## config.mk

```make
export PLATFORM = asap7
export DESIGN_NAME = scsi_port_arb
export DESIGN_NICKNAME = d
export VERILOG_FILES = /design/src/rtl/sdmac_pkg.sv /design/src/rtl/strobe_timer.sv /design/src/rtl/scsi_port_arb.sv
export SDC_FILE = /design/constraint.sdc
export NUM_CORES = 1
export LEC_CHECK = 0
export ABC_AREA = 1
export BUFFER_PORTS_ARGS = -buffer_cell BUFx2_ASAP7_75t_R
export CAP_MARGIN = 25
export CORE_ASPECT_RATIO = 1.2
export CORE_MARGIN = 1
export CORE_UTILIZATION = 30
export CORNER = TC
export CTS_BUF_LIST = BUFx8_ASAP7_75t_R BUFx16f_ASAP7_75t_R
export DETAILED_ROUTE_END_ITERATION = 8
export HOLD_SLACK_MARGIN = 3.0
export SYNTH_ARGS = -nofsm -noshare
export SYNTH_HDL_FRONTEND = slang
export SYNTH_SLANG_ARGS = --single-unit
```

## constraint.sdc

```tcl
# times in ps, capacitances in fF
create_clock -name nCPUCLK -period 390 [get_ports nCPUCLK]
set_input_delay 39 -clock nCPUCLK [delete_from_list [all_inputs] [get_ports nCPUCLK]]
set_output_delay 39 -clock nCPUCLK [all_outputs]
set_load 0.5 [all_outputs]
```

## src/rtl/sdmac_pkg.sv

```systemverilog
// rtl/sdmac_pkg.sv - shared state encoding and strobe-width default for the SCSI port arbiter
package sdmac_pkg;

  // Default width of the RE_/WE_ strobe in clocks (legal range 1..7)
  localparam int STROBE_CYC_DEFAULT = 3;

  typedef enum logic [2:0] {
    IDLE       = 3'd0,
    CPU_SETUP  = 3'd1,
    CPU_STROBE = 3'd2,
    CPU_HOLD   = 3'd3,
    CPU_TERM   = 3'd4,
    DMA_SETUP  = 3'd5,
    DMA_STROBE = 3'd6,
    DMA_HOLD   = 3'd7
  } arb_state_t;

endpackage

```

## src/rtl/strobe_timer.sv

```systemverilog
// rtl/strobe_timer.sv - 3-bit strobe-width counter
//
// Purpose: counts the clocks spent in a strobe state.
// Ports:
//   clk   - rising-edge clock
//   rst   - asynchronous active-high reset
//   load  - clear the count (asserted in the setup clock before a strobe)
//   count - advance the count (asserted while strobing)
//   cnt   - current strobe clock index, 0 on the first strobe clock
//   done  - current clock is the final strobe clock
module strobe_timer
  import sdmac_pkg::*;
#(
  parameter int STROBE_CYC = STROBE_CYC_DEFAULT
) (
  input  logic       clk,
  input  logic       rst,
  input  logic       load,
  input  logic       count,
  output logic [2:0] cnt,
  output logic       done
);

  localparam logic [2:0] LAST = 3'(STROBE_CYC - 1);

  assign done = (cnt == LAST);

  // Wrap back to zero after the final clock so the counter idles at 0
  always_ff @(posedge clk or posedge rst) begin
    if (rst) begin
      cnt <= 3'd0;
    end else if (load) begin
      cnt <= 3'd0;
    end else if (count) begin
      cnt <= done ? 3'd0 : cnt + 3'd1;
    end
  end

endmodule

```

## src/rtl/scsi_port_arb.sv

```systemverilog
// rtl/scsi_port_arb.sv - CPU/DMA arbiter and strobe generator for the WD33C93 port
//
// Purpose: grants the SCSI chip bus to either a CPU register cycle or one DMA
// transfer, alternating when both are pending, and generates CS_/RE_/WE_/DACK_
// timing plus CPU termination and FIFO handshake pulses.
// Ports:
//   nCPUCLK    - clock, all state changes on rising edge
//   RST        - asynchronous active-high reset
//   CPU_REQ    - qualified CPU register cycle request
//   CPU_RW     - 1 = CPU read, 0 = CPU write, sampled at grant
//   DMA_EN     - DMA engine enabled
//   DREQ       - chip data request
//   DMA_DIR    - 1 = chip-to-FIFO, 0 = FIFO-to-chip, sampled at grant
//   FIFO_FULL  - FIFO full
//   FIFO_EMPTY - FIFO empty
//   SCSI_CS_   - chip select, active low
//   SCSI_RE_   - read strobe, active low
//   SCSI_WE_   - write strobe, active low
//   DACK_      - DMA acknowledge, active low
//   CPU_TERM_  - CPU cycle termination, active low
//   CPU_LE     - CPU read-data latch pulse
//   FIFO_PUSH  - FIFO write pulse
//   FIFO_POP   - FIFO read pulse
//   OWNER      - last granted owner, 1 = CPU
module scsi_port_arb
  import sdmac_pkg::*;
#(
  parameter int STROBE_CYC = STROBE_CYC_DEFAULT
) (
  input  logic nCPUCLK,
  input  logic RST,
  input  logic CPU_REQ,
  input  logic CPU_RW,
  input  logic DMA_EN,
  input  logic DREQ,
  input  logic DMA_DIR,
  input  logic FIFO_FULL,
  input  logic FIFO_EMPTY,
  output logic SCSI_CS_,
  output logic SCSI_RE_,
  output logic SCSI_WE_,
  output logic DACK_,
  output logic CPU_TERM_,
  output logic CPU_LE,
  output logic FIFO_PUSH,
  output logic FIFO_POP,
  output logic OWNER
);

  localparam logic [2:0] LAST = 3'(STROBE_CYC - 1);

  arb_state_t state, next_state;
  logic       rw_q, dir_q, abort_q, abort_d;
  logic       grant_cpu, grant_dma;
  logic       dma_ok;
  logic       in_setup, in_strobe, last_next;
  logic [2:0] cnt, cnt_inc;
  logic       done;
  logic       cs_n_d, re_n_d, we_n_d, dack_n_d, term_n_d;
  logic       le_d, push_d, pop_d;

  assign dma_ok    = DMA_EN & DREQ & (DMA_DIR ? ~FIFO_FULL : ~FIFO_EMPTY);
  assign in_setup  = (state == CPU_SETUP) || (state == DMA_SETUP);
  assign in_strobe = (state == CPU_STROBE) || (state == DMA_STROBE);
  assign cnt_inc   = cnt + 3'd1;

  strobe_timer #(.STROBE_CYC(STROBE_CYC)) u_timer (
    .clk   (nCPUCLK),
    .rst   (RST),
    .load  (in_setup),
    .count (in_strobe),
    .cnt   (cnt),
    .done  (done)
  );

  // Outputs are registered from the next state, so the pulses need to know
  // whether the coming clock will be the final strobe clock.
  assign last_next = (in_setup && (STROBE_CYC == 1)) ||
                     (in_strobe && !done && (cnt_inc == LAST));

  always_comb begin
    next_state = state;
    grant_cpu  = 1'b0;
    grant_dma  = 1'b0;
    abort_d    = abort_q;
    case (state)
      IDLE: begin
        abort_d = 1'b0;
        // With both pending, CPU wins only when DMA owned the last grant
        if (CPU_REQ && (!dma_ok || !OWNER)) begin
          next_state = CPU_SETUP;
          grant_cpu  = 1'b1;
        end else if (dma_ok) begin
          next_state = DMA_SETUP;
          grant_dma  = 1'b1;
        end
      end
      CPU_SETUP:  next_state = CPU_REQ ? CPU_STROBE : IDLE;
      CPU_STROBE: begin
        if (!CPU_REQ) begin
          next_state = CPU_HOLD;
          abort_d    = 1'b1;
        end else if (done) begin
          next_state = CPU_HOLD;
        end
      end
      CPU_HOLD:   next_state = abort_q ? IDLE : CPU_TERM;
      CPU_TERM:   if (!CPU_REQ) next_state = IDLE;
      DMA_SETUP:  next_state = DMA_STROBE;
      DMA_STROBE: if (done) next_state = DMA_HOLD;
      DMA_HOLD:   next_state = IDLE;
      default:    next_state = IDLE;
    endcase
  end

  always_comb begin
    cs_n_d   = (next_state == IDLE);
    re_n_d   = 1'b1;
    we_n_d   = 1'b1;
    dack_n_d = !((next_state == DMA_SETUP) || (next_state == DMA_STROBE) ||
                 (next_state == DMA_HOLD));
    term_n_d = (next_state != CPU_TERM);
    le_d     = 1'b0;
    push_d   = 1'b0;
    // Direction is live at the grant edge, latched afterwards
    pop_d    = grant_dma && !DMA_DIR;
    if (next_state == CPU_STROBE) begin
      if (rw_q) re_n_d = 1'b0;
      else      we_n_d = 1'b0;
      le_d = rw_q && last_next;
    end
    if (next_state == DMA_STROBE) begin
      if (dir_q) re_n_d = 1'b0;
      else       we_n_d = 1'b0;
      push_d = dir_q && last_next;
    end
  end

  always_ff @(posedge nCPUCLK or posedge RST) begin
    if (RST) begin
      state     <= IDLE;
      OWNER     <= 1'b0;
      rw_q      <= 1'b0;
      dir_q     <= 1'b0;
      abort_q   <= 1'b0;
      SCSI_CS_  <= 1'b1;
      SCSI_RE_  <= 1'b1;
      SCSI_WE_  <= 1'b1;
      DACK_     <= 1'b1;
      CPU_TERM_ <= 1'b1;
      CPU_LE    <= 1'b0;
      FIFO_PUSH <= 1'b0;
      FIFO_POP  <= 1'b0;
    end else begin
      state   <= next_state;
      abort_q <= abort_d;
      if (grant_cpu) begin
        OWNER <= 1'b1;
        rw_q  <= CPU_RW;
      end
      if (grant_dma) begin
        OWNER <= 1'b0;
        dir_q <= DMA_DIR;
      end
      SCSI_CS_  <= cs_n_d;
      SCSI_RE_  <= re_n_d;
      SCSI_WE_  <= we_n_d;
      DACK_     <= dack_n_d;
      CPU_TERM_ <= term_n_d;
      CPU_LE    <= le_d;
      FIFO_PUSH <= push_d;
      FIFO_POP  <= pop_d;
    end
  end

endmodule

```

==> results of run 1 <==
## power breakdown
group	internal, W	switching, W
Sequential	0.0000806	0.0000201
Combinational	0.0000550	0.0000863
Clock	0.0000347	0.0000179
Total	0.000170	0.000124
## area by class of cell
cell class	count	area share (%)
multi-input cells	62	36.5
flip-flops and latches	18	34.5
well taps	56	8.25
inverters	29	7.00
repair buffers	17	6.26
tie cells	18	3.98
clock buffers	4	3.53
## layer usage
metal,vias up,global-route usage [%]
M7,-,0
M4,3,1.09
M5,0,1.46
M1,392,-
M3,26,7.61
M2,501,7.73
M6,0,0
## state kept, by name (all words and copies together), names as in the netlist
signal	flops
SCSI_RE_	1
rw_q	1
state	3
OWNER	1
FIFO_POP	1
FIFO_PUSH	1
CPU_LE	1
abort_q	1
DACK_	1
SCSI_WE_	1
dir_q	1
u_timer.cnt	3
CPU_TERM_	1
SCSI_CS_	1
## metrics by stage
stage	power [W]	instances	hold slack (ps)	area (sq um)	setup slack [ps]
6_report	0.000295	204	18.2	19.8	128
5_1_grt	0.000307	204	17.7	19.8	118
4_1_cts	0.000298	204	17.8	19.8	128
3_5_place_dp	0.000245	200	60.3	19.1	127
3_3_place_gp	0.000243	200	60.1	19.1	134
2_1_floorplan	0.000227	128	49.7	16.4	143
## worst paths after layout
kind / startpoint / endpoint / cells after the start
worst max-delay path: state[0] / SCSI_WE_ / 8
worst min-delay path: CPU_RW / rw_q / 2
worst max register to register: state[0] / SCSI_WE_ / 8
worst min register to register: OWNER / OWNER / 1
max in group asynchronous: RST / SCSI_RE_ / 2
min in group asynchronous: RST / FIFO_PUSH / 2
## cells by family after synthesis
group	Yosys count	share of synthesized area, %
flip-flops	18	43.7
AND/OR/NAND/NOR	42	31.5
buffers and inverters	30	9.79
XOR/XNOR	1	1.03
AO/OA/AOI/OAI	19	13.7
other	1	0.280
## cells in the final DEF (no fill, tap or decap), types with 2 or more instances in the layout
cell,netlist,final
AND2x2,5,5
BUFx8,0,4
NAND3x1,3,3
NOR2x1,10,10
NOR3x1,2,2
NAND2x1,7,7
NOR2x2,4,4
OR3x1,2,2
INVx1,22,22
DFFASRHQNx1,18,18
AO21x1,3,3
AND3x1,3,3
AOI21x1,5,5
TIEHIx1,1,18
INVx2,6,6
NAND3x2,2,2
BUFx2,0,17
OAI21x1,8,8
==> flow_summary_export.csv, run 1 <==
group,metric,value,unit
run_status,status,"complete, no violations",
worst_setup_path,start_kind,"flop",
worst_setup_path,worstPathBufferInverterCount,2,
floorplan,dieArea,85.1,sq um
drt,first_pass_iters,2,
logic_synthesis,yosys-top-cells-count,"INVx1, DFFASRHQNx1, NOR2x1",
place,dp_hpwl,195,um
sta,rsz0062_at_grt,"no",
drt,wl_m2,92,um
logic_synthesis,yosys-top-cells-area,"DFFASRHQNx1, INVx1, OAI21x1",
logic_synthesis,synth.most_common_cell,"INVx1",
logic_synthesis,synth-async-reset-ratio,100,%
logic_synthesis,synth-seq-cells,18,
worst_setup_path,crit_required,417,ps
drt,m3_length,115,um
finish,diodes,0,
sta,fmax,3820,MHz
cts,htreeDepth,1,
cts,cts_tree,"built",
place,portBuffers,17,
worst_setup_path,cp_common_cell,"AOI21x1",
cts,clk_latency,44,ps
logic_synthesis,synth_top_area_cell,"DFFASRHQNx1",
finish,drive_above_1_share,29.7,%
sta,fin_crit_sh,67.2,%
finish,nets,158,
floorplan,die_x,8.59,um
floorplan,io_pins,18,
sta,setup_viol,0,
sta,tightest_slew,166,ps
logic_synthesis,synth_top_cell_area_share,43.7,%
global_route,grt_max_degree,19,
logic_synthesis,ys_types,26,
cts,cts_resized,0,
logic_synthesis,yosysSeqAreaShare,43.7,%
finish,final-seq-area,6.82,sq um
logic_synthesis,syn_area,15.6,sq um
drt,route.m4.wl,13,um
cts,cts_setup_buffers,0,
sta,slew_headroom,48.0,%
drt,wl,227,um
sta,final-hold-violation-count,0,
drt,via_per_inst,4.52,
sta,period_needed,262,ps
floorplan,core.rowCount,28,
power,peakVddDrop,2.70,mV
global_route,grt_overflow,0,
global_route,grt_pass1_wl,412,um
worst_setup_path,ff2ff_setup_slack,128,ps
drt,ant_nets,0,
worst_hold_path,hold_path.class,"in -> reg",
worst_setup_path,cp_slowest_cell,"DFFASRHQNx1",
logic_synthesis,yosys_most_used_dff,"DFFASRHQNx1",
sta,tns,0,ps
cts,clk_path_buf_depth,2,
drt,drc,0,
drt,post_drt_wl_per_cell,1.11,um
worst_setup_path,crit_type,"reg -> reg",
drt,num_vias,922,
finish,final_util,40.1,%
floorplan,initial_core_util,31.6,%
cts,clockRootBuffer,"BUFx8",
logic_synthesis,ys.warnings.count,1,
worst_setup_path,critPathMaxFanout,7,
cts,cts.reportedPaths.clkPinSlew,15,ps
global_route,grt_usage,3.68,%
global_route,grt_pass1_vias,978,
cts,cts.sinks,18,
cts,hold_buffers,0,
cts,cts_buffers,3,
worst_setup_path,path_cells,"INVx2 > NOR2x2 > INVx1 > AOI21x1 > AOI21x1 > NAND2x1 > AOI21x1 > NAND2x2",
worst_setup_path,max_stage_delay,79,ps
sta,fin_skew,1.44,ps
logic_synthesis,syn_inst,111,
finish,nFillCells,265,
drt,drt_iter0_markers,14,
finish,multi_input_area,7.23,sq um
place,gp_congestion,0.490,
logic_synthesis,postSynthAreaPerCell,0.141,sq um
floorplan,core,49.4,sq um
worst_setup_path,critPathArrivalTime,289,ps
finish,synthToLayoutAreaGrowth,26.7,%
worst_setup_path,end_kind,"flop",
worst_setup_path,cp_top_family,"flip-flops",
run,cap_violations,0,
power,cellLeakagePower,12.3,nW
sta,drv_slew,0,
power,p_per_area,14900,mW/mm^2
drt,top_layer_used,"M5",
floorplan,die_h,9.91,um
Power figures use the tool's default switching activity.
==> run 2: changes to the inputs <==
Clock period 390 ps to 244 ps, I/O delays scaled along.
==> flow_summary_export.csv, run 2 (synthesis results as in run 1) <==
group,metric,value,unit
run_status,status,"complete, no violations",
worst_setup_path,start_kind,"flop",
sta,rsz0062_at_grt,"yes",
drt,drc,0,
worst_hold_path,hp-start,"DMA_DIR",
sta,tightest_slew,170,ps
global_route,grt_pass1_wl,424,um
floorplan,core,49.4,sq um
sta,slew_headroom,46.8,%
finish,nFillCells,269,
drt,num_vias,963,
place,gp_congestion,0.475,
cts,clk_path_buf_depth,2,
power,combPwrFrac,52.7,%
worst_setup_path,startpoint,"state[1]",
cts,htreeDepth,1,
sta,fin_skew,2.01,ps
power,pwr-share-clk,16.6,%
drt,m3_length,126,um
sta,fmax,4120,MHz
power,cellLeakagePower,13.7,nW
finish,diodes,0,
global_route,grt_usage,3.78,%
drt,via_per_inst,4.50,
finish,most-common-layout-cells,"INVx1, DFFASRHQNx1, TIEHIx1, BUFx2, NOR2x1",
worst_setup_path,end_kind,"flop",
cts,cts_buffers,3,
drt,drt_iter0_markers,15,
floorplan,dieArea,85.1,sq um
cts,cts.sinks,18,
worst_setup_path,crit_type,"reg -> reg",
power,seq_power_share,30.7,%
power,total_power,0.000507,W
finish,fin_cells,214,
worst_hold_path,hold_depth,3,
place,portBuffers,17,
power,switching_share,41.3,%
worst_hold_path,hold_path.class,"in -> reg",
floorplan,initial_core_util,31.6,%
sta,tns,0,ps
power,switching_power,0.000209,W
global_route,grt_max_degree,19,
drt,wl,238,um
worst_setup_path,critPathArrivalTime,281,ps
sta,final-hold-violation-count,0,
cts,clockRootBuffer,"BUFx8",
finish,nets,168,
worst_setup_path,r2r-start,"state[1]",
power,p_per_area,24400,mW/mm^2
drt,route.m4.wl,18,um
drt,post_drt_wl_per_cell,1.11,um
global_route,grt_pass1_vias,1030,
sta,fin_crit_sh,99.5,%
worst_setup_path,r2r_cells,8,
sta,drv_slew,0,
drt,wl_m2,88,um
worst_setup_path,crit_required,282,ps
finish,final_util,42.0,%
place,placed_cells,208,
finish,final_common_cell,"INVx1",
run,cap_violations,0,
cts,clk_latency,45,ps
global_route,grt_overflow,0,
floorplan,core.rowCount,28,
finish,drive_above_1_share,36.1,%
worst_setup_path,critPathMaxFanout,5,
drt,ant_nets,0,
sta,setup_viol,0,
finish,top_regs,"state: 3 flops, u_timer.cnt: 3 flops",
floorplan,io_pins,18,
floorplan,die_x,8.59,um
floorplan,die_h,9.91,um
power,peakVddDrop,3.92,mV
cts,cts.reportedPaths.clkPinSlew,15,ps
place,dp_hpwl,207,um
power,p_int,0.000298,W
finish,synthToLayoutAreaGrowth,32.7,%
drt,first_pass_iters,2,
sta,period_needed,243,ps
cts,cts_tree,"built",
-- run 2: cell count changes in the layout (fill, tap and decap cells not counted) --
cell	change
AO21x2	+1
INVx1	-1
NAND2x1	-1
BUFx2	+1
BUFx3	+9
AO21x1	-1
INVx2	+1
NAND2x2	+1
-- run 2: path summary, 6_finish.rpt --
check	to	slack [ps]
min in group asynchronous	dir_q	19
worst min register to register	OWNER	61
worst min-delay path	FIFO_POP	11
worst max register to register	FIFO_PUSH	1
max in group asynchronous	CPU_TERM_	153
worst max-delay path	FIFO_PUSH	1
-- run 2: per-layer routing --
layer  GRT usage, %  vias to the layer above  part of all wire [%]
M1                -                      412                     -
M2             7.37                      520                    37
M3             8.17                       28                    53
M4             1.23                        3                   7.6
M5             1.56                        0                   1.7
M6                0                        0                     0
M7                0                        -                     0
-- run 2: power by group through the flow --
stage	sequential, W	combinational [W]	clock (W)
detailed placement	0.000158	0.000260	0
finish	0.000156	0.000267	0.0000843
global route	0.000158	0.000282	0.0000873
global placement	0.000157	0.000256	0
floorplan	0.000159	0.000204	0
CTS	0.000156	0.000260	0.0000850
-- run 2: critical path, cell delays in order (launching register included) --
cell	delay (ps)
DFFASRHQNx1	76
BUFx3	31
NOR2x2	13
BUFx3	25
OAI21x1	14
OAI21x1	16
NOR2x2	22
NAND3x2	27
NOR2x2	12
-- run 2: area by class of cell --
| cell class | count | area (sq um) | area share, % |
|---|---|---|---|
| Sequential cell | 18 | 6.82 | 32.9 |
| Timing Repair Buffer | 27 | 2.10 | 10.1 |
| Inverter | 29 | 1.40 | 6.75 |
| Tap cell | 56 | 1.63 | 7.87 |
| Clock buffer | 4 | 0.700 | 3.37 |
| Tie cell | 18 | 0.787 | 3.79 |
| Multi-Input combinational cell | 62 | 7.30 | 35.2 |
-- run 2: repair_timing --
action,4_1_cts,5_1_grt
endpoints found under the hold margin,0,1
hold buffers,0,1
setup buffers,0,1
gates resized for setup,0,2
pin swaps,1,2
endpoints found under the setup margin,2,5
-- run 2: per-stage QoR --
| stage | worst slack (ps) | hold slack, ps | area [sq um] |
|---|---|---|---|
| floorplan | 0.719 | 35.1 | 16.4 |
| global route | -7.27 | 11.7 | 20.7 |
| detailed placement | -1.01 | 52.1 | 19.8 |
| global placement | 2.67 | 51.8 | 19.8 |
| finish | 1.17 | 11.4 | 20.7 |
| CTS | 1.09 | 3.27 | 20.5 |
